The PDK used here is IHP SG13G2 with a modified .lib file: the timing, capacitance and power values were changed, while the .lef, .gds and wire RC files are unchanged. All results below are for the modified .lib, and differ from what the original PDK gives.

<file path="src/rtl/top_pkg.sv">
`default_nettype none
// ============================================================================
//  Module      : top_pkg
//  Description : Shared constants for the coincidence counter display:
//                BCD-to-seven-segment table (active-low, {g,f,e,d,c,b,a}),
//                blank segment code and number of display digits.
//  Revision    : 1.0 - initial release
// ============================================================================
package top_pkg;

    localparam int c_NUM_DIGITS = 8;

    localparam logic [6:0] c_SEG_BLANK = 7'h7F;

    // Entry [n] holds the active-low pattern for decimal digit n.
    localparam logic [9:0][6:0] c_SEG_TABLE = {
        7'h10,  // 9
        7'h00,  // 8
        7'h78,  // 7
        7'h02,  // 6
        7'h12,  // 5
        7'h19,  // 4
        7'h30,  // 3
        7'h24,  // 2
        7'h79,  // 1
        7'h40   // 0
    };

    // Non-BCD nibbles decode to a dark digit rather than garbage.
    function automatic logic [6:0] seg_encode(input logic [3:0] nibble);
        logic [6:0] seg;
        seg = c_SEG_BLANK;
        if (nibble <= 4'd9) begin
            seg = c_SEG_TABLE[nibble];
        end
        return seg;
    endfunction

endpackage : top_pkg
`default_nettype wire

</file>
<file path="src/rtl/bcd_counter4.sv">
`default_nettype none
// ============================================================================
//  Module      : bcd_counter4
//  Description : Four-digit packed BCD counter 0000..9999, wrapping to 0000.
//  Ports       : clk    - system clock
//                rst_n  - asynchronous active-low reset (clears to 0000)
//                inc    - increment by one on this clock edge
//                digits - packed BCD value, [15:12] thousands .. [3:0] units
//  Revision    : 1.0 - initial release
// ============================================================================
module bcd_counter4 (
    input  logic        clk,
    input  logic        rst_n,
    input  logic        inc,
    output logic [15:0] digits
);

    logic [15:0] r_digits;
    logic [15:0] w_next;
    logic        w_carry;

    // Ripple a decimal carry from units upward; a digit at 9 rolls to 0 and
    // passes the carry on, so 9999 naturally becomes 0000.
    always_comb begin
        w_next  = r_digits;
        w_carry = inc;
        for (int i = 0; i < 4; i++) begin
            if (w_carry) begin
                if (r_digits[i*4 +: 4] >= 4'd9) begin
                    w_next[i*4 +: 4] = 4'd0;
                end else begin
                    w_next[i*4 +: 4] = r_digits[i*4 +: 4] + 4'd1;
                    w_carry          = 1'b0;
                end
            end
        end
    end

    always_ff @(posedge clk or negedge rst_n) begin
        if (!rst_n) begin
            r_digits <= 16'h0000;
        end else begin
            r_digits <= w_next;
        end
    end

    assign digits = r_digits;

endmodule : bcd_counter4
`default_nettype wire

</file>
<file path="src/rtl/top_core.sv">
`default_nettype none
// ============================================================================
//  Module      : top_core
//  Description : Input conditioning and event counting. Synchronizes the two
//                button channels and the mode switch, detects press and
//                coincidence rising edges and drives three BCD counters.
//  Ports       : clk, rst_n   - clock, asynchronous active-low reset
//                i_buttons    - raw asynchronous buttons {B, A}
//                i_sw_mode    - raw asynchronous mode switch
//                o_count_a/b/c- packed BCD counts for A, B and coincidence
//                o_mode       - synchronized mode switch
//  Revision    : 1.0 - initial release
// ============================================================================
module top_core
    import top_pkg::*;
#(
    parameter int SYNC_STAGES = 2   // must be at least 2
) (
    input  logic        clk,
    input  logic        rst_n,
    input  logic [1:0]  i_buttons,
    input  logic        i_sw_mode,
    output logic [15:0] o_count_a,
    output logic [15:0] o_count_b,
    output logic [15:0] o_count_c,
    output logic        o_mode
);

    logic [SYNC_STAGES-1:0] r_sync_a;
    logic [SYNC_STAGES-1:0] r_sync_b;
    logic [1:0]             r_mode_sync;
    logic                   r_prev_a;
    logic                   r_prev_b;
    logic                   r_prev_ab;
    // Fills with ones after reset release; edges are ignored until the
    // synchronizer and the edge-detect registers both hold real input
    // values, so a button held across reset release never counts.
    logic [SYNC_STAGES:0]   r_arm;

    logic w_sync_a;
    logic w_sync_b;
    logic w_both;
    logic w_armed;
    logic w_inc_a;
    logic w_inc_b;
    logic w_inc_c;

    always_ff @(posedge clk or negedge rst_n) begin
        if (!rst_n) begin
            r_sync_a    <= '0;
            r_sync_b    <= '0;
            r_mode_sync <= 2'b00;
            r_prev_a    <= 1'b0;
            r_prev_b    <= 1'b0;
            r_prev_ab   <= 1'b0;
            r_arm       <= '0;
        end else begin
            r_sync_a    <= {r_sync_a[SYNC_STAGES-2:0], i_buttons[0]};
            r_sync_b    <= {r_sync_b[SYNC_STAGES-2:0], i_buttons[1]};
            r_mode_sync <= {r_mode_sync[0], i_sw_mode};
            r_prev_a    <= w_sync_a;
            r_prev_b    <= w_sync_b;
            r_prev_ab   <= w_both;
            r_arm       <= {r_arm[SYNC_STAGES-1:0], 1'b1};
        end
    end

    assign w_sync_a = r_sync_a[SYNC_STAGES-1];
    assign w_sync_b = r_sync_b[SYNC_STAGES-1];
    assign w_both   = w_sync_a & w_sync_b;
    assign w_armed  = r_arm[SYNC_STAGES];

    // Coincidence is its own edge detector on A&B, so pressing one button
    // while the other is already held also counts as a coincidence.
    assign w_inc_a = w_armed & w_sync_a & ~r_prev_a;
    assign w_inc_b = w_armed & w_sync_b & ~r_prev_b;
    assign w_inc_c = w_armed & w_both   & ~r_prev_ab;

    bcd_counter4 counter_A (
        .clk    (clk),
        .rst_n  (rst_n),
        .inc    (w_inc_a),
        .digits (o_count_a)
    );

    bcd_counter4 counter_B (
        .clk    (clk),
        .rst_n  (rst_n),
        .inc    (w_inc_b),
        .digits (o_count_b)
    );

    bcd_counter4 counter_C (
        .clk    (clk),
        .rst_n  (rst_n),
        .inc    (w_inc_c),
        .digits (o_count_c)
    );

    assign o_mode = r_mode_sync[1];

endmodule : top_core
`default_nettype wire

</file>
<file path="src/rtl/top.sv">
`default_nettype none
// ============================================================================
//  Module      : top
//  Description : Two-channel press / coincidence counter with an 8-digit
//                multiplexed seven-segment display.
//  Ports       : clk      - system clock (100 MHz nominal)
//                rst_n    - asynchronous active-low reset
//                buttons  - raw inputs, bit0 = channel A, bit1 = channel B
//                sw_mode  - 0: digits 7..4 = B, 3..0 = A; 1: digits 3..0 = C
//                segments - active-low {g,f,e,d,c,b,a}, registered
//                anodes   - active-low digit enables, digit 0 rightmost
//  Revision    : 1.0 - initial release
// ============================================================================
module top
    import top_pkg::*;
#(
    parameter int REFRESH_BITS = 10,
    parameter int SYNC_STAGES  = 2
) (
    input  logic       clk,
    input  logic       rst_n,
    input  logic [1:0] buttons,
    input  logic       sw_mode,
    output logic [6:0] segments,
    output logic [7:0] anodes
);

    logic [15:0]             w_count_a;
    logic [15:0]             w_count_b;
    logic [15:0]             w_count_c;
    logic                    w_mode;
    logic [REFRESH_BITS+2:0] r_scan;
    logic [2:0]              w_digit_sel;
    logic [3:0]              w_nib_pos;
    logic [3:0]              w_nibble;
    logic [c_NUM_DIGITS-1:0] w_anodes;
    logic [6:0]              w_segments;
    logic [c_NUM_DIGITS-1:0] r_anodes;
    logic [6:0]              r_segments;

    top_core #(
        .SYNC_STAGES (SYNC_STAGES)
    ) core_inst (
        .clk       (clk),
        .rst_n     (rst_n),
        .i_buttons (buttons),
        .i_sw_mode (sw_mode),
        .o_count_a (w_count_a),
        .o_count_b (w_count_b),
        .o_count_c (w_count_c),
        .o_mode    (w_mode)
    );

    always_ff @(posedge clk or negedge rst_n) begin
        if (!rst_n) begin
            r_scan <= '0;
        end else begin
            r_scan <= r_scan + 1'b1;
        end
    end

    assign w_digit_sel = r_scan[REFRESH_BITS+2 -: 3];
    assign w_nib_pos   = {w_digit_sel[1:0], 2'b00};

    always_comb begin
        w_nibble   = 4'd0;
        w_anodes   = '1;
        w_segments = c_SEG_BLANK;
        if (!w_mode) begin
            w_nibble = w_digit_sel[2] ? w_count_b[w_nib_pos +: 4]
                                      : w_count_a[w_nib_pos +: 4];
            w_anodes[w_digit_sel] = 1'b0;
            w_segments            = seg_encode(w_nibble);
        end else if (!w_digit_sel[2]) begin
            w_nibble              = w_count_c[w_nib_pos +: 4];
            w_anodes[w_digit_sel] = 1'b0;
            w_segments            = seg_encode(w_nibble);
        end
    end

    // Both outputs come from the same register stage so a digit's anode and
    // its segment pattern always switch on the same edge (no ghosting).
    always_ff @(posedge clk or negedge rst_n) begin
        if (!rst_n) begin
            r_anodes   <= '1;
            r_segments <= c_SEG_BLANK;
        end else begin
            r_anodes   <= w_anodes;
            r_segments <= w_segments;
        end
    end

    assign anodes   = r_anodes;
    assign segments = r_segments;

endmodule : top
`default_nettype wire

</file>
<file path="config.mk">
export PLATFORM = ihp-sg13g2
export DESIGN_NAME = top
export DESIGN_NICKNAME = d
export VERILOG_FILES = /design/src/rtl/top_pkg.sv /design/src/rtl/bcd_counter4.sv /design/src/rtl/top_core.sv /design/src/rtl/top.sv
export SDC_FILE = /design/constraint.sdc
export NUM_CORES = 1
export LEC_CHECK = 0
export BUFFER_PORTS_ARGS = -buffer_cell sg13g2_buf_2
export CORE_UTILIZATION = 50
export DETAILED_ROUTE_END_ITERATION = 6
export GPL_TIMING_DRIVEN = 1
export LIB_FILES = /design/modified/sg13g2_stdcell_typ_1p20V_25C.lib
export PLACE_DENSITY_LB_ADDON = 0.2
export SETUP_SLACK_MARGIN = 0.4
export SKIP_LAST_GASP = 1
export SLEW_MARGIN = 5
export SYNTH_ARGS = -nofsm -noshare
export SYNTH_HDL_FRONTEND = slang
export SYNTH_HIERARCHICAL = 1
export SYNTH_SLANG_ARGS = --single-unit
</file>
<file path="constraint.sdc">
create_clock -name clk -period 1.55 [get_ports clk]
set_input_delay 0 -clock clk [delete_from_list [all_inputs] [get_ports clk]]
set_output_delay 0 -clock clk [all_outputs]
set_load 0.02 [all_outputs]
</file>
<file path="ihp-sg13g2_excerpts/config.mk">
# Excerpt of ihp-sg13g2/config.mk
# A value set with ?= is a default, which the design's own settings replace.
export DONT_USE_CELLS += \
sg13g2_lgcp_1 \
sg13g2_sighold \
sg13g2_slgcp_1 \
sg13g2_dfrbp_2
export CORE_MARGIN ?= 17.5
export PLACE_DENSITY ?= 0.65
export MIN_ROUTING_LAYER    ?= Metal2
export MAX_ROUTING_LAYER    ?= Metal5
</file>
<file path="ihp-sg13g2_excerpts/tech.lef">
# Excerpt of ihp-sg13g2/lef/sg13g2_tech.lef
LAYER Metal1
  TYPE ROUTING ;
  DIRECTION HORIZONTAL ;
  PITCH 0.42 ;
  WIDTH 0.16 ;
END Metal1
LAYER Metal2
  TYPE ROUTING ;
  DIRECTION VERTICAL ;
  PITCH 0.48 ;
  WIDTH 0.20 ;
END Metal2
LAYER Metal3
  TYPE ROUTING ;
  DIRECTION HORIZONTAL ;
  PITCH 0.42 ;
  WIDTH 0.20 ;
END Metal3
LAYER Metal4
  TYPE ROUTING ;
  DIRECTION VERTICAL ;
  PITCH 0.48 ;
  WIDTH 0.20 ;
END Metal4
LAYER Metal5
  TYPE ROUTING ;
  DIRECTION HORIZONTAL ;
  PITCH 0.42 ;
  WIDTH 0.20 ;
END Metal5
# Excerpt of ihp-sg13g2/lef/sg13g2_stdcell.lef
SITE CoreSite
  CLASS CORE ;
  SIZE 0.48 BY 3.78 ;
END CoreSite
</file>
<file path="ihp-sg13g2_excerpts/setRC.tcl">
# Excerpt of ihp-sg13g2/setRC.tcl
# kohm/um and pF/um, for estimates until the routed wires are extracted.
set_layer_rc -layer Metal2 -resistance 2.53519E-03 -capacitance 1.69121E-04
set_layer_rc -layer Metal3 -resistance 1.54329E-03 -capacitance 1.82832E-04
set_layer_rc -layer Metal4 -resistance 6.31424E-04 -capacitance 1.66454E-04
set_layer_rc -layer Metal5 -resistance 6.84051E-04 -capacitance 8.57431E-05
set_wire_rc -signal -resistance 2.07259E-03 -capacitance 1.73072E-04
set_wire_rc -clock -resistance 2.48603E-03 -capacitance 1.44812E-04
</file>
<file path="ihp-sg13g2_excerpts/modified/cells.lib">
/* modified .lib: these are not the original PDK's values */
/* An excerpt, not the whole library; the values are the modified ones that the flow read. Cells:
   for some kinds of gate, the type with the most total area after synthesis of the first run. It
   also covers part of the worst setup path after synthesis of the first run. Delay tables are given
   for some arcs of that path, cut to the rows and columns near its slews and loads. Further tables
   are examples, with their first few index points only. Everything else is left out. */
/* /design/modified/sg13g2_stdcell_typ_1p20V_25C.lib (modified) */
library (sg13g2_stdcell_typ_1p20V_25C) {
  delay_model : table_lookup;
  capacitive_load_unit (1,pf);
  leakage_power_unit : "1pW";
  time_unit : "1ns";
  voltage_unit : "1V";
  input_threshold_pct_fall : 50;
  input_threshold_pct_rise : 50;
  nom_voltage : 1.2;
  output_threshold_pct_fall : 50;
  output_threshold_pct_rise : 50;
  slew_lower_threshold_pct_fall : 20;
  slew_lower_threshold_pct_rise : 20;
  slew_upper_threshold_pct_fall : 80;
  slew_upper_threshold_pct_rise : 80;
  power_lut_template (POWER_7x7ds1) {
    variable_1 : input_transition_time;
    variable_2 : total_output_net_capacitance;
  }
  lu_table_template (TIMING_DELAY_7x7ds1) {
    variable_1 : input_net_transition;
    variable_2 : total_output_net_capacitance;
  }
  power_lut_template (passive_POWER_7x1ds1) {
    variable_1 : input_transition_time;
  }
  cell (sg13g2_a21oi_1) {
    area : 9.072;
    cell_leakage_power : 141.951;
    pin (Y) {
      direction : "output";
      function : "!((A1*A2)+B1)";
      timing () {
        related_pin : "A1";
        timing_sense : negative_unate;
        timing_type : combinational;
        cell_rise (TIMING_DELAY_7x7ds1) {
          index_1 ("0.0186, 0.0966");
          index_2 ("0.001, 0.0234, 0.039");
          values ( \
            "0.0304916, 0.116157, 0.174678", \
            "0.0472211, 0.137255, 0.196052" \
          );
        }
      }
    }
    pin (A1) {
      direction : "input";
      capacitance : 0.00334545;
    }
    pin (A2) {
      direction : "input";
      capacitance : 0.00338493;
    }
    pin (B1) {
      direction : "input";
      capacitance : 0.0031949;
    }
  }
  cell (sg13g2_and2_1) {
    area : 9.072;
    cell_leakage_power : 154.123;
    pin (X) {
      direction : "output";
      function : "(A*B)";
      timing () {
        related_pin : "A";
        timing_sense : positive_unate;
        timing_type : combinational;
        cell_rise (TIMING_DELAY_7x7ds1) {
          index_1 ("0.0186, 0.0966");
          index_2 ("0.001, 0.0234");
          values ( \
            "0.0430934, 0.0878033", \
            "0.0640167, 0.109359" \
          );
        }
      }
    }
    pin (A) {
      direction : "input";
      capacitance : 0.00264426;
    }
    pin (B) {
      direction : "input";
      capacitance : 0.00263756;
    }
  }
  cell (sg13g2_buf_16) {
    area : 45.36;
    cell_leakage_power : 1149.87;
    pin (X) {
      direction : "output";
      function : "A";
      timing () {
        related_pin : "A";
        timing_sense : positive_unate;
        timing_type : combinational;
        cell_rise (TIMING_DELAY_7x7ds1) {
          index_1 ("0.0186, 0.0966, 0.174");
          index_2 ("0.001, 0.3744");
          values ( \
            "0.0598875, 0.139038", \
            "0.100163, 0.18059", \
            "0.126288, 0.208873" \
          );
        }
      }
    }
    pin (A) {
      direction : "input";
      capacitance : 0.0160269;
    }
  }
  cell (sg13g2_dfrbpq_1) {
    area : 48.9888;
    cell_leakage_power : 444.149;
    pin (Q) {
      direction : "output";
      function : "IQ";
      timing () {
        related_pin : "CLK";
        timing_sense : non_unate;
        timing_type : rising_edge;
        cell_rise (TIMING_DELAY_7x7ds1) {
          index_1 ("0.0186, 0.0966");
          index_2 ("0.001, 0.0234, 0.039");
          values ( \
            "0.12036, 0.170598, 0.203951", \
            "0.14929, 0.199971, 0.233413" \
          );
        }
      }
    }
    pin (CLK) {
      direction : "input";
      capacitance : 0.00326822;
      internal_power () {
        rise_power (passive_POWER_7x1ds1) {
          index_1 ("0.0186, 0.0966, 0.174");
          values ( \
            "0.0110468, 0.0106605, 0.0106869" \
          );
        }
      }
    }
    pin (D) {
      direction : "input";
      capacitance : 0.00167515;
    }
    pin (RESET_B) {
      direction : "input";
      capacitance : 0.00600226;
    }
    ff (IQ,IQN) {
      clear : "RESET_B'";
      clocked_on : "CLK";
      next_state : "D";
    }
  }
  cell (sg13g2_inv_1) {
    area : 5.4432;
    cell_leakage_power : 56.0728;
    pin (Y) {
      direction : "output";
      function : "!(A)";
      timing () {
        related_pin : "A";
        timing_sense : negative_unate;
        timing_type : combinational;
        cell_rise (TIMING_DELAY_7x7ds1) {
          index_1 ("0.0186, 0.0966, 0.174");
          index_2 ("0.001, 0.0234");
          values ( \
            "0.0195365, 0.0806521", \
            "0.0378417, 0.12101", \
            "0.0469863, 0.152978" \
          );
        }
      }
    }
    pin (A) {
      direction : "input";
      capacitance : 0.00286745;
    }
  }
  cell (sg13g2_mux4_1) {
    area : 38.1024;
    cell_leakage_power : 544.021;
    pin (X) {
      direction : "output";
      function : "(A0*(!S0*!S1))+(A1*(S0*!S1))+(A2*(!S0*S1))+(A3*(S0*S1))";
      timing () {
        related_pin : "A0";
        timing_sense : positive_unate;
        timing_type : combinational;
        cell_rise (TIMING_DELAY_7x7ds1) {
          index_1 ("0.0186, 0.0966, 0.174");
          index_2 ("0.001, 0.0234");
          values ( \
            "0.0852457, 0.134649", \
            "0.105677, 0.155163", \
            "0.122762, 0.172836" \
          );
        }
      }
    }
    pin (A0) {
      direction : "input";
      capacitance : 0.00253198;
    }
    pin (A1) {
      direction : "input";
      capacitance : 0.00251136;
    }
    pin (A2) {
      direction : "input";
      capacitance : 0.00253076;
    }
    pin (A3) {
      direction : "input";
      capacitance : 0.00258696;
    }
    pin (S0) {
      direction : "input";
      capacitance : 0.00750639;
    }
    pin (S1) {
      direction : "input";
      capacitance : 0.00456643;
    }
  }
  cell (sg13g2_nand2_1) {
    area : 7.2576;
    cell_leakage_power : 59.3093;
    pin (Y) {
      direction : "output";
      function : "!(A*B)";
      internal_power () {
        related_pin : "B";
        rise_power (POWER_7x7ds1) {
          index_1 ("0.0186, 0.0966, 0.174");
          index_2 ("0.001, 0.0234");
          values ( \
            "0.00197569, 0.00212513", \
            "0.00182118, 0.00198725", \
            "0.00193902, 0.00192479" \
          );
        }
      }
    }
    pin (A) {
      direction : "input";
      capacitance : 0.00334768;
    }
    pin (B) {
      direction : "input";
      capacitance : 0.00345462;
    }
  }
  cell (sg13g2_nand2_2) {
    area : 10.8864;
    pin (Y) {
      direction : "output";
      function : "!(A*B)";
      timing () {
        related_pin : "B";
        timing_sense : negative_unate;
        timing_type : combinational;
        cell_fall (TIMING_DELAY_7x7ds1) {
          index_1 ("0.0186, 0.0966");
          index_2 ("0.001, 0.0468");
          values ( \
            "0.0275026, 0.109212", \
            "0.0470315, 0.139525" \
          );
        }
      }
    }
    pin (A) {
      direction : "input";
      capacitance : 0.00648628;
    }
    pin (B) {
      direction : "input";
      capacitance : 0.00662723;
    }
  }
  cell (sg13g2_nand4_1) {
    area : 10.8864;
    pin (Y) {
      direction : "output";
      function : "!(A*B*C*D)";
      timing () {
        related_pin : "D";
        timing_sense : negative_unate;
        timing_type : combinational;
        cell_fall (TIMING_DELAY_7x7ds1) {
          index_1 ("0.0966, 0.174");
          index_2 ("0.001, 0.0234");
          values ( \
            "0.0892111, 0.237788", \
            "0.10373, 0.257018" \
          );
        }
      }
    }
    pin (A) {
      direction : "input";
      capacitance : 0.00333039;
    }
    pin (B) {
      direction : "input";
      capacitance : 0.00349199;
    }
    pin (C) {
      direction : "input";
      capacitance : 0.00351372;
    }
    pin (D) {
      direction : "input";
      capacitance : 0.00347923;
    }
  }
  cell (sg13g2_nor2_1) {
    area : 7.2576;
    cell_leakage_power : 63.8511;
    pin (Y) {
      direction : "output";
      function : "!(A+B)";
      timing () {
        related_pin : "B";
        timing_sense : negative_unate;
        timing_type : combinational;
        cell_rise (TIMING_DELAY_7x7ds1) {
          index_1 ("0.0186, 0.0966");
          index_2 ("0.001, 0.0234");
          values ( \
            "0.0269372, 0.127592", \
            "0.0443219, 0.154423" \
          );
        }
      }
    }
    pin (A) {
      direction : "input";
      capacitance : 0.00288865;
    }
    pin (B) {
      direction : "input";
      capacitance : 0.00277311;
    }
  }
  cell (sg13g2_nor4_2) {
    area : 21.7728;
    pin (Y) {
      direction : "output";
      function : "!(A+B+C+D)";
      timing () {
        related_pin : "D";
        timing_sense : negative_unate;
        timing_type : combinational;
        cell_rise (TIMING_DELAY_7x7ds1) {
          index_1 ("0.0186, 0.0966, 0.174");
          index_2 ("0.001, 0.0468");
          values ( \
            "0.0473221, 0.258335", \
            "0.0657683, 0.277804", \
            "0.0793516, 0.298555" \
          );
        }
      }
    }
    pin (A) {
      direction : "input";
      capacitance : 0.00547094;
    }
    pin (B) {
      direction : "input";
      capacitance : 0.0054313;
    }
    pin (C) {
      direction : "input";
      capacitance : 0.00538846;
    }
    pin (D) {
      direction : "input";
      capacitance : 0.00525727;
    }
  }
  cell (sg13g2_o21ai_1) {
    area : 9.072;
    cell_leakage_power : 94.98;
    pin (Y) {
      direction : "output";
      function : "!((A1+A2)*B1)";
      timing () {
        related_pin : "A2";
        timing_sense : negative_unate;
        timing_type : combinational;
        cell_rise (TIMING_DELAY_7x7ds1) {
          index_1 ("0.0186, 0.0966, 0.174");
          index_2 ("0.001, 0.0234, 0.039");
          values ( \
            "0.0643322, 0.238, 0.35611", \
            "0.0966871, 0.277191, 0.395688", \
            "0.119396, 0.315475, 0.434453" \
          );
        }
      }
      internal_power () {
        related_pin : "B1";
        rise_power (POWER_7x7ds1) {
          index_1 ("0.0186, 0.0966, 0.174");
          index_2 ("0.001, 0.0234");
          values ( \
            "0.00233029, 0.00303695", \
            "0.00211926, 0.00271218", \
            "0.00232328, 0.00251313" \
          );
        }
      }
    }
    pin (A1) {
      direction : "input";
      capacitance : 0.00394471;
    }
    pin (A2) {
      direction : "input";
      capacitance : 0.0039085;
    }
    pin (B1) {
      direction : "input";
      capacitance : 0.00375527;
    }
  }
  cell (sg13g2_or4_1) {
    area : 14.5152;
    cell_leakage_power : 160.101;
    pin (X) {
      direction : "output";
      function : "(A+B+C+D)";
      timing () {
        related_pin : "A";
        timing_sense : positive_unate;
        timing_type : combinational;
        cell_rise (TIMING_DELAY_7x7ds1) {
          index_1 ("0.0186, 0.0966");
          index_2 ("0.001, 0.0234, 0.039");
          values ( \
            "0.051338, 0.104265, 0.137846", \
            "0.0840788, 0.13689, 0.170482" \
          );
        }
      }
    }
    pin (A) {
      direction : "input";
      capacitance : 0.00289839;
    }
    pin (B) {
      direction : "input";
      capacitance : 0.00279681;
    }
    pin (C) {
      direction : "input";
      capacitance : 0.00276012;
    }
    pin (D) {
      direction : "input";
      capacitance : 0.00266816;
    }
  }
  cell (sg13g2_tiehi) {
    area : 7.2576;
    cell_leakage_power : 42.3883;
    pin (L_HI) {
      direction : "output";
      function : "1";
    }
  }
  cell (sg13g2_xor2_1) {
    area : 14.5152;
    cell_leakage_power : 240.262;
    pin (X) {
      direction : "output";
      function : "(A^B)";
      timing () {
        related_pin : "A";
        timing_sense : non_unate;
        timing_type : combinational;
        cell_rise (TIMING_DELAY_7x7ds1) {
          index_1 ("0.0186, 0.0966, 0.174");
          index_2 ("0.001, 0.0234");
          values ( \
            "0.0499173, 0.162067", \
            "0.0742387, 0.190202", \
            "0.0891225, 0.213886" \
          );
        }
      }
    }
    pin (A) {
      direction : "input";
      capacitance : 0.00511329;
    }
    pin (B) {
      direction : "input";
      capacitance : 0.00457069;
    }
  }
}
</file>
(results with the modified .lib)
**Cells and area after synthesis of the first run, for the excerpt's cell types**

Cells by type:

| library cell | count | area of all instances (µm²) |
|---|---|---|
| dfrbpq_1 | 88 | 4311.0 |
| o21ai_1 | 98 | 889.1 |
| nand2_1 | 45 | 326.6 |
| mux4_1 | 7 | 266.7 |
| inv_1 | 45 | 244.9 |
| nor2_1 | 32 | 232.2 |
| buf_16 | 5 | 226.8 |
| a21oi_1 | 18 | 163.3 |
| xor2_1 | 7 | 101.6 |
| or4_1 | 6 | 87.1 |
| nand4_1 | 6 | 65.3 |
| nor4_2 | 3 | 65.3 |
| and2_1 | 7 | 63.5 |
| nand2_2 | 3 | 32.7 |
| tiehi | 1 | 7.3 |
| types not in the excerpt (26) | 141 | 1649.1 |
| total | 512 | 8732.6 |

**Cell delays on the worst setup path before layout of the first run**

No wires, ideal clock.

- Path kind: register to register
- Clock arrival at the launching flip-flop: 0.0000 ns

Arcs:

| library cell | pins | transitions | input slew (ns) | load capacitance (pF) | cell delay (ns) |
|---|---|---|---|---|---|
| dfrbpq_1 | CLK -> Q | rise -> rise | 0.0000 | 0.0112 | 0.1363 |
| nand2_2 | B -> Y | rise -> fall | 0.0434 | 0.0078 | 0.0464 |
| nor2_1 | B -> Y | fall -> rise | 0.0333 | 0.0217 | 0.1250 |
| nand4_1 | D -> Y | rise -> fall | 0.1477 | 0.0076 | 0.1437 |
| nor4_2 | D -> Y | fall -> rise | 0.1041 | 0.0150 | 0.1321 |
| nand4_1 | D -> Y | rise -> fall | 0.1457 | 0.0074 | 0.1416 |
| o21ai_1 | A2 -> Y | fall -> rise | 0.1007 | 0.0017 | 0.1033 |

- Data arrival time: 0.8284 ns
- Required time: 1.4477 ns
- Path slack: 0.6193 ns

(results with the modified .lib)
==> results of run 1 <==
## power by group
| part | switching [mW] | internal (mW) | total, mW |
|---|---|---|---|
| registers | 0.200 | 3.36 | 3.56 |
| clock network | 0.623 | 1.50 | 2.13 |
| logic | 0.580 | 0.558 | 1.14 |
## metrics by stage
step	total power [mW]	util (%)	instance area, um2	hold slack (ns)
floorplan	4.342	-	8733	0.02482
global placement	4.610	51.93	8778	0.08721
detailed placement	4.637	51.93	8778	0.08785
CTS	6.783	55.49	9379	0.1124
global route	7.086	56.24	9506	0.1047
finish	6.823	56.24	9506	0.1322
## final cells by class
| type | count | area (um2) |
|---|---|---|
| tie | 1 | 7.258 |
| sequential | 88 | 4315 |
| timing repair buffer | 67 | 616.9 |
| inverter | 48 | 274.0 |
| multi-input combinational | 359 | 3785 |
| clock buffer | 25 | 508.0 |
| fill | 896 | 7397 |
## timing repair
| action | 4_1_cts | 5_1_grt |
|---|---|---|
| endpoints found under the hold margin | 6 | 0 |
| hold buffers | 4 | 0 |
| endpoints found under the setup margin | 4 | 13 |
| gates cloned | 0 | 0 |
| pin swaps | 1 | 7 |
| setup buffers | 2 | 11 |
| gates resized for setup | 5 | 12 |
## sequential cells by signal, summed over array words and instances, names as in the netlist, 2 cells and up
signal,count
core_inst/counter_A/digits,16
core_inst/counter_B/digits,16
core_inst/counter_C/digits,16
r_scan,13
anodes,8
segments,7
core_inst/r_arm,3
core_inst/r_mode_sync,2
core_inst/r_sync_a,2
core_inst/r_sync_b,2
## per-layer routing
layer	track usage [%]	vias to the layer above	part of all wire (%)
Metal5	0	-	0
Metal4	0	0	4.6
Metal3	10.39	110	43
Metal2	17.47	1718	53
Metal1	-	2000	-
## cells by family (layout without fill, tap and decap cells)
family | after synthesis | in the layout | synth area share (%)
buffers and inverters | 64 | 140 | 7.272
and+or+nand+nor | 196 | 196 | 21.30
other | 1 | 1 | 0.08311
xor gates and xnor gates | 13 | 13 | 2.161
muxes | 17 | 17 | 5.277
DFF | 88 | 88 | 49.37
AOI/OAI and AO/OA | 133 | 133 | 14.54
## critical path, delay by kind of cell, from the launching register on
kind                   cells  cell delay (ns)
AO/OA/AOI/OAI              3             0.23
flip-flops                 1             0.19
multiplexers               2             0.30
buffers and inverters      2             0.25
## layout by cell type (no fill, tap or decap), types with 4 or more instances in the layout
master         netlist  final
a21o_1               8      8
a21oi_1             18     18
a221oi_1             4      4
a22oi_1              4      4
and2_1               7      7
buf_1                0     30
buf_2                8     30
buf_4                1     10
buf_8                2     18
dfrbpq_1            88     86
dlygate4sd3_1        0      4
inv_1               45     45
mux2_2               7      7
mux4_1               7      7
nand2_1             45     45
nand2b_1            16     16
nand3_1             18     18
nand3b_1             8      8
nand4_1              6      6
nor2_1              32     31
nor2_2               3      4
nor2b_1              6      6
nor3_1              16     16
nor3_2               6      6
o21ai_1             98     98
or2_1                9      9
or4_1                6      6
xnor2_1              6      6
xor2_1               7      7
## worst paths after layout
path	end	start	slack, ns
worst max-delay path	segments[3]	r_scan[12]	0.48
worst min-delay path	core_inst/r_sync_a[0]	buttons[0]	0.13
worst max register to register	segments[3]	r_scan[12]	0.48
worst min register to register	core_inst/r_sync_a[1]	core_inst/r_sync_a[0]	0.15
max in group asynchronous	core_inst/counter_B/digits[10]	rst_n	0.78
min in group asynchronous	core_inst/counter_C/digits[6]	rst_n	0.26
==> impl_metrics.env, run 1 <==
export IMPL_grt_pass1_wl_um=22390
export IMPL_worstPathMaxFanout=8
export IMPL_post_route_period_util_pct=69.31
export IMPL_routed_via_density=6.510
export IMPL_worstPathArrival_ns=1.33
export IMPL_synth_nets=517
export IMPL_path_cells="buf_2, mux2_2, mux4_1, buf_8, a21oi_2, o21ai_1, o21ai_1"
export IMPL_yosysTopAreaCell="dfrbpq_1"
export IMPL_place_gp_congestion=0.4770
export IMPL_num_vias=3828
export IMPL_ioPinCount=20
export IMPL_rsz0062_at_grt="no"
export IMPL_worst_slew_pin_slew_ns=0.2806
export IMPL_worstSetupStartpointType="flip-flop"
export IMPL_die_h_um=167.2
export IMPL_wl_metal2_um=7211
export IMPL_powerDensity_mw_per_mm2=717.8
export IMPL_yosysUniqueCellTypes=41
export IMPL_dr_wl_metal4_um=626
export IMPL_die_area_mm2=0.02794
export IMPL_totalWireLength_um=13660
export IMPL_maxCapViolations=0
export IMPL_drc=0
export IMPL_wl_per_cell_um=23.23
export IMPL_post_route_min_period_ns=1.074
export IMPL_p_leak_nw=396.6
export IMPL_postRouteAntennaNets=0
export IMPL_setup_ws_ns=0.4757
export IMPL_finClkSkew_ns=0.004847
export IMPL_status="finished with violations"
export IMPL_core_rowCount=34
export IMPL_path_clk_slew_ns=0.04
export IMPL_clk_latency_ns=0.36
export IMPL_end_kind="flip-flop"
export IMPL_fin_cells=588
export IMPL_worstPathRequired_ns=1.81
export IMPL_final_nets=587
export IMPL_tapCellCount=0
export IMPL_dp_cells=546
export IMPL_synthesis_area_mm2=0.008733
export IMPL_cp_common_cell="o21ai_1"
export IMPL_violations="max-fanout violations"
export IMPL_rr_worst_depth=7
export IMPL_synthCells=512
export IMPL_antenna_found_initial=0
export IMPL_slowest_stage="dfrbpq_2"
export IMPL_grt_overflow_total=0
export IMPL_fin_tns_setup_ns=0
export IMPL_setup_viol=0
export IMPL_max_freq_mhz=930.8
export IMPL_initial_core_util_pct=51.66
export IMPL_synth_warnings=7
export IMPL_yosysMostFrequentCell="o21ai_1"
export IMPL_grt_util_all_layers_pct=6.759
export IMPL_hold_violations=0
export IMPL_syn_to_final_growth_pct=8.851
export IMPL_crit_type="flip-flop to flip-flop"
export IMPL_wl_metal3_um=5820
export IMPL_ys_seq_area_share_pct=49.37
export IMPL_clock_sinks=88
export IMPL_synth_area_top_cells="dfrbpq_1, o21ai_1, nand2_1, mux4_1, inv_1"
export IMPL_ys_seq_elements=88
export IMPL_synth_cells_most_frequent="o21ai_1, dfrbpq_1, inv_1, nand2_1, nor2_1"
export IMPL_die_w_um=167.2
export IMPL_grt_max_degree=17
export IMPL_cp_slowest_stage_delay_ns=0.19
export IMPL_dp_slack_ns=0.3560
export IMPL_htree_num_levels=4
export IMPL_grt_pass1_vias=3693
export IMPL_drtIter0Drc=286
export IMPL_syn_mean_instance_area_um2=17.06
export IMPL_cts_root_buffer="buf_4"
export IMPL_numCtsBuffers=17
export IMPL_dp_hpwl_um=9797
export IMPL_core_mm2=0.01690
export IMPL_ys_flop_type="dfrbpq_1"
export IMPL_clockBufferDepth=2
export IMPL_drv_slew=0
export IMPL_antenna_cells=0
export IMPL_relSlewSlack_pct=88.81
export IMPL_hold_path_class="input pin to flip-flop"
export IMPL_io_buffers=19
export IMPL_cts_tree="done"
export IMPL_firstDrtPassIters=4
export IMPL_yosysTopAreaCellShare_pct=49.37
export IMPL_drive_gt1_share_pct=15.65
export IMPL_drv_fanout=1
export IMPL_irDropWorstVdd_mv=6.981
export IMPL_whs_path_depth=2
Power figures use the tool's default switching activity.
==> inputs of run 2 (changes only) <==
clock period = 1.1 ns   (was 1.55 ns; I/O delays follow)
(results with the modified .lib)
==> run 2 against run 1 <==
The run still ends with max-fanout violations unresolved; largest power group unchanged; hold slack worse by 0.0037 ns; sequential power is 41% higher; clock skew is 0.0011 ns higher; sequential share of layout area is 3.9 points lower; combinational power is 59% higher; global-route usage is 0.44 points higher; worst setup slack worse by 0.39 ns.
==> impl_metrics.env, run 2 (synthesized netlist as in run 1, its figures left out) <==
export IMPL_post_route_min_period_ns=1.013
export IMPL_irDropWorstVdd_mv=26.93
export IMPL_maxCapViolations=0
export IMPL_crit_type="flip-flop to flip-flop"
export IMPL_die_w_um=167.2
export IMPL_firstDrtPassIters=4
export IMPL_htree_num_levels=4
export IMPL_drc=0
export IMPL_p_leak_nw=364.6
export IMPL_setup_viol=0
export IMPL_hold_violations=0
export IMPL_slowest_stage="or3_2"
export IMPL_relSlewSlack_pct=89.42
export IMPL_end_kind="flip-flop"
export IMPL_path_buf_inv=3
export IMPL_fin_area_mm2=0.01045
export IMPL_powerDensity_mw_per_mm2=953.6
export IMPL_cts_root_buffer="buf_4"
export IMPL_final_common_cell="o21ai_1"
export IMPL_dp_slack_ns=0.07152
export IMPL_drive_gt1_share_pct=24.02
export IMPL_tapCellCount=0
export IMPL_clockBufferDepth=2
export IMPL_place_gp_congestion=0.4714
export IMPL_postRouteAntennaNets=0
export IMPL_p_total_mw=9.961
export IMPL_grt_pass1_vias=3978
export IMPL_path_cells="buf_8, buf_1, mux4_1, or3_2, buf_1, nand2_1, nand3b_1, nand3_1"
export IMPL_status="finished with violations"
export IMPL_worst_slew_pin_slew_ns=0.2653
export IMPL_ioPinCount=20
export IMPL_p_switching_mw=2.065
export IMPL_initial_core_util_pct=51.66
export IMPL_cts_tree="done"
export IMPL_critical_path_top_delay_family="simple AND/OR/NAND/NOR gates"
export IMPL_drv_fanout=1
export IMPL_clockPowerShare_pct=31.4
export IMPL_syn_to_final_growth_pct=19.61
export IMPL_io_buffers=19
export IMPL_final_nets=654
export IMPL_dp_hpwl_um=9802
export IMPL_die_h_um=167.2
export IMPL_fin_tns_setup_ns=0
export IMPL_die_area_mm2=0.02794
export IMPL_comb_power_share_pct=18.2
export IMPL_switching_share_pct=20.73
export IMPL_place_area_mm2=0.009009
export IMPL_violations="max-fanout violations"
export IMPL_antenna_found_initial=0
export IMPL_drtIter0Drc=170
export IMPL_drv_slew=0
export IMPL_power_internal_mw=7.896
export IMPL_grt_pass1_wl_um=23980
export IMPL_wl_per_cell_um=22.22
export IMPL_worstPathMaxFanout=8
export IMPL_clk_latency_ns=0.36
export IMPL_finClkSkew_ns=0.005906
export IMPL_grt_overflow_total=0
export IMPL_worstPathArrival_ns=1.27
export IMPL_routed_via_density=6.187
export IMPL_totalWireLength_um=14710
export IMPL_post_route_period_util_pct=92.05
export IMPL_layout_common_cells="o21ai_1, dfrbpq_1, buf_1"
export IMPL_hold_path_class="input pin to flip-flop"
export IMPL_p_seq_share_pct=50.4
export IMPL_worstSetupStartpointType="flip-flop"
export IMPL_num_vias=4096
export IMPL_numCtsBuffers=17
export IMPL_grt_util_all_layers_pct=7.204
export IMPL_path_clk_slew_ns=0.04
export IMPL_max_freq_mhz=987.6
export IMPL_grt_max_degree=17
export IMPL_rsz0062_at_grt="yes"
export IMPL_clock_sinks=88
export IMPL_antenna_cells=0
export IMPL_core_rowCount=34
export IMPL_worstPathRequired_ns=1.36
export IMPL_cp_common_cell="buf_1"
export IMPL_core_mm2=0.01690
export IMPL_setup_ws_ns=0.08747
export IMPL_cp_slowest_stage_delay_ns=0.20
==> run 2: cell count changes in the layout (fill, tap and decap cells not counted), moves of 5 or more <==
cell,previous run,this run
buf_8,18,30
nor3_2,6,13
nor2_1,31,26
nand2_1,45,35
buf_1,30,78
nand2_2,3,13
nor2_2,4,9
dfrbpq_2,2,10
nor3_1,16,9
dfrbpq_1,86,78
buf_2,30,41
==> run 2: worst paths after layout <==
path                                         start                             to  slack [ns]  cells past startpoint
worst min register to register  core_inst/r_arm[0]             core_inst/r_arm[1]        0.15                      0
worst min-delay path                    buttons[0]          core_inst/r_sync_a[0]        0.13                      2
min in group asynchronous                    rst_n  core_inst/counter_C/digits[7]        0.28                      2
max in group asynchronous                    rst_n  core_inst/counter_B/digits[7]        0.44                      4
worst max register to register          r_scan[12]                    segments[0]        0.09                      8
worst max-delay path                    r_scan[12]                    segments[0]        0.09                      8
==> run 2: per-layer routing <==
| metal | global-route usage [%] | routed length (um) | vias to the layer above |
|---|---|---|---|
| Metal1 | - | - | 2150 |
| Metal2 | 18.76 | 8227 | 1832 |
| Metal3 | 10.97 | 6049 | 109 |
| Metal4 | 0 | 409 | 5 |
| Metal5 | 0 | 24 | - |
==> run 2: layout make-up <==
type | count | area, um2
Timing Repair Buffer | 134 | 1341
Clock buffer | 32 | 558.8
Inverter | 48 | 297.6
Fill cell | 866 | 6457
Multi-Input combinational cell | 359 | 3912
Tie cell | 1 | 7.258
Sequential cell | 88 | 4329
==> run 2: repair_timing <==
action                                  4_1_cts  5_1_grt
hold buffers                                  4        0
resized for setup                            44       18
setup buffers                                47       22
endpoints found under the setup margin       57       62
hold endpoints to repair                      7        0
pin swaps                                    30       34
==> run 2: stage by stage <==
step	utilization, %	hold slack [ns]	std cells
5_1_grt	61.80	0.09256	662
3_5_place_dp	53.30	0.08719	557
6_report	61.80	0.1286	662
3_3_place_gp	53.30	0.08680	557
2_1_floorplan	-	0.02482	512
4_1_cts	60.28	0.1114	640
==> run 2: power by group through the flow <==
stage	clock network, mW	registers (mW)	logic, mW
2_1_floorplan	0	4.98	1.18
3_3_place_gp	0	5.05	1.52
3_5_place_dp	0	5.06	1.54
4_1_cts	3.18	5.01	1.68
5_1_grt	3.33	5.05	1.97
6_report	3.13	5.02	1.81
==> inputs of run 3 (changes only) <==
GPL_TIMING_DRIVEN = 0   (was 1)
PLACE_DENSITY = 0.69   (was unset)
PLACE_DENSITY_LB_ADDON = unset   (was 0.2)
(results with the modified .lib)
==> run 3 against run 2 <==
The run ends with max-fanout violations, negative setup slack unresolved; non-clock buffer count is 1 higher; sequential power hardly changed; utilization is 3.5 points higher; routed wire length is 6.0% higher; worst setup slack worse by 0.14 ns; hold slack worse by 0.011 ns; flip-flop and latch count stayed put; combinational power is 12% higher; highest routed layer unchanged.
==> impl_metrics.env, run 3 (synthesized netlist as in run 1, its figures left out) <==
export IMPL_dp_hpwl_um=10330
export IMPL_io_buffers=19
export IMPL_routed_via_density=6.382
export IMPL_layout_common_cells="o21ai_1, dfrbpq_1, buf_1"
export IMPL_post_route_period_util_pct=104.4
export IMPL_metal3_usage_pct=10.99
export IMPL_syn_to_final_growth_pct=26.43
export IMPL_die_h_um=167.2
export IMPL_drv_fanout=1
export IMPL_grt_util_all_layers_pct=7.603
export IMPL_maxCapViolations=0
export IMPL_totalWireLength_um=15590
export IMPL_final_common_cell="o21ai_1"
export IMPL_holdWs_ns=0.1179
export IMPL_worstPathMaxFanout=7
export IMPL_irDropWorstVdd_mv=18.74
export IMPL_cts_root_buffer="buf_4"
export IMPL_status="finished with violations"
export IMPL_core_rowCount=34
export IMPL_powerDensity_mw_per_mm2=923.8
export IMPL_path_cells="buf_16, buf_16, buf_16, buf_16, mux4_1, buf_8, buf_16, buf_16, a221oi_1, o21ai_1, inv_1, a21o_1"
export IMPL_core_mm2=0.01690
export IMPL_grt_busiest_layer="Metal2"
export IMPL_p_leak_nw=359.2
export IMPL_final_nets=655
export IMPL_clock_sinks=88
export IMPL_firstDrtPassIters=6
export IMPL_drc=0
export IMPL_htree_num_levels=4
export IMPL_use_metal4_pct=0.3586
export IMPL_max_freq_mhz=870.6
export IMPL_cp_slowest_stage_delay_ns=0.16
export IMPL_slowest_stage="dfrbpq_2"
export IMPL_die_w_um=167.2
export IMPL_grt_pass1_wl_um=25060
export IMPL_wl_per_cell_um=23.51
export IMPL_numCtsBuffers=17
export IMPL_worst_slew_pin_slew_ns=0.2914
export IMPL_postRouteAntennaNets=0
export IMPL_violations="max-fanout violations, negative setup slack"
export IMPL_regArea_mm2=0.004327
export IMPL_tapCellCount=0
export IMPL_cp_common_cell="buf_16"
export IMPL_crit_type="flip-flop to flip-flop"
export IMPL_path_clk_slew_ns=0.04
export IMPL_grt_max_degree=17
export IMPL_num_vias=4231
export IMPL_drv_slew=0
export IMPL_antenna_cells=0
export IMPL_setup_ws_ns=-0.04857
export IMPL_initial_core_util_pct=51.66
export IMPL_hold_path_class="input pin to asynchronous set/reset pin"
export IMPL_rsz0062_at_grt="yes"
export IMPL_post_route_min_period_ns=1.149
export IMPL_ioPinCount=20
export IMPL_worstSetupStartpointType="flip-flop"
export IMPL_metal2_usage_pct=20.21
export IMPL_die_area_mm2=0.02794
export IMPL_setup_viol=6
export IMPL_postLayoutCoreUtil_pct=65.32
export IMPL_grt_pass1_vias=4007
export IMPL_relSlewSlack_pct=88.38
export IMPL_place_gp_congestion=0.4671
export IMPL_clockBufferDepth=2
export IMPL_cts_tree="done"
export IMPL_multi_input_area_mm2=0.003923
export IMPL_hold_violations=0
export IMPL_drtIter0Drc=285
export IMPL_drive_gt1_share_pct=26.70
export IMPL_worstPathArrival_ns=1.42
export IMPL_fill_cells=785
export IMPL_worstPathRequired_ns=1.37
export IMPL_grt_overflow_total=0
export IMPL_finClkSkew_ns=0.01147
export IMPL_clk_latency_ns=0.36
export IMPL_end_kind="flip-flop"
export IMPL_antenna_found_initial=0
[run 3: cell types whose count changed in the layout (fill, tap and decap cells not counted), sizes merged]
cell | before | now
dlygate4sd3 | 4 | 5
[run 3: layout make-up]
class	instances	area share [%]
buffer	16	4.076
clock buffer	32	5.062
inverter	48	2.695
multi-input combinational	359	35.53
sequential	88	39.19
tie	1	0.06574
timing repair buffer	119	13.38
[run 3: critical path, delay by kind of cell (launching register included)]
kind                   cells  cell delay, ns
muxes                      1            0.08
AOI/OAI and AO/OA          3            0.23
buffers and inverters      8            0.58
DFF                        1            0.16
[run 3: routing by layer]
| layer | part of all wire (%) | vias to the layer above | wire (um) |
|---|---|---|---|
| Metal1 | - | 2149 | - |
| Metal2 | 54 | 1886 | 8395 |
| Metal3 | 40 | 190 | 6212 |
| Metal4 | 6.1 | 6 | 956 |
| Metal5 | 0.17 | - | 26 |
[run 3: metrics by stage]
stage          instances  power (mW)  instance area, um2  worst slack, ns  TNS, ns
4_1_cts              643       10.11               10680         -0.04603  -0.1078
3_5_place_dp         558       6.660                9244          -0.6301   -5.277
2_1_floorplan        512       6.165                8876           0.1821        0
3_3_place_gp         531       6.552                9048          -0.3661   -29.94
5_1_grt              663       10.58               11040          -0.1151  -0.6490
6_report             663       10.20               11040         -0.04857  -0.1668
[run 3: repair_timing]
item	in CTS	in global routing
setup endpoints to repair	71	69
hold buffers	4	1
endpoints found under the hold margin	4	1
gates cloned	0	0
pin swaps	47	35
setup buffers	49	19
gates resized for setup	76	32
[run 3: report_power, final]
| group | internal [mW] | total [mW] | switching [mW] |
|---|---|---|---|
| clock | 2.23 | 3.16 | 0.927 |
| sequential | 4.73 | 5.01 | 0.280 |
| combinational | 1.11 | 2.03 | 0.917 |
| total | 8.07 | 10.2 | 2.12 |
[run 3: final timing paths]
kind | startpoint | to | slack (ns) | cells after the start
setup / recovery | r_scan[11] | segments[5] | -0.05 | 12
hold / removal | rst_n | core_inst/counter_A/digits[3] | 0.12 | 2
setup reg to reg | r_scan[11] | segments[5] | -0.05 | 12
hold reg to reg | core_inst/r_arm[1] | core_inst/r_arm[2] | 0.15 | 0
max in group asynchronous | rst_n | core_inst/r_prev_b | 0.51 | 4
min in group clk | sw_mode | core_inst/r_mode_sync[0] | 0.12 | 2
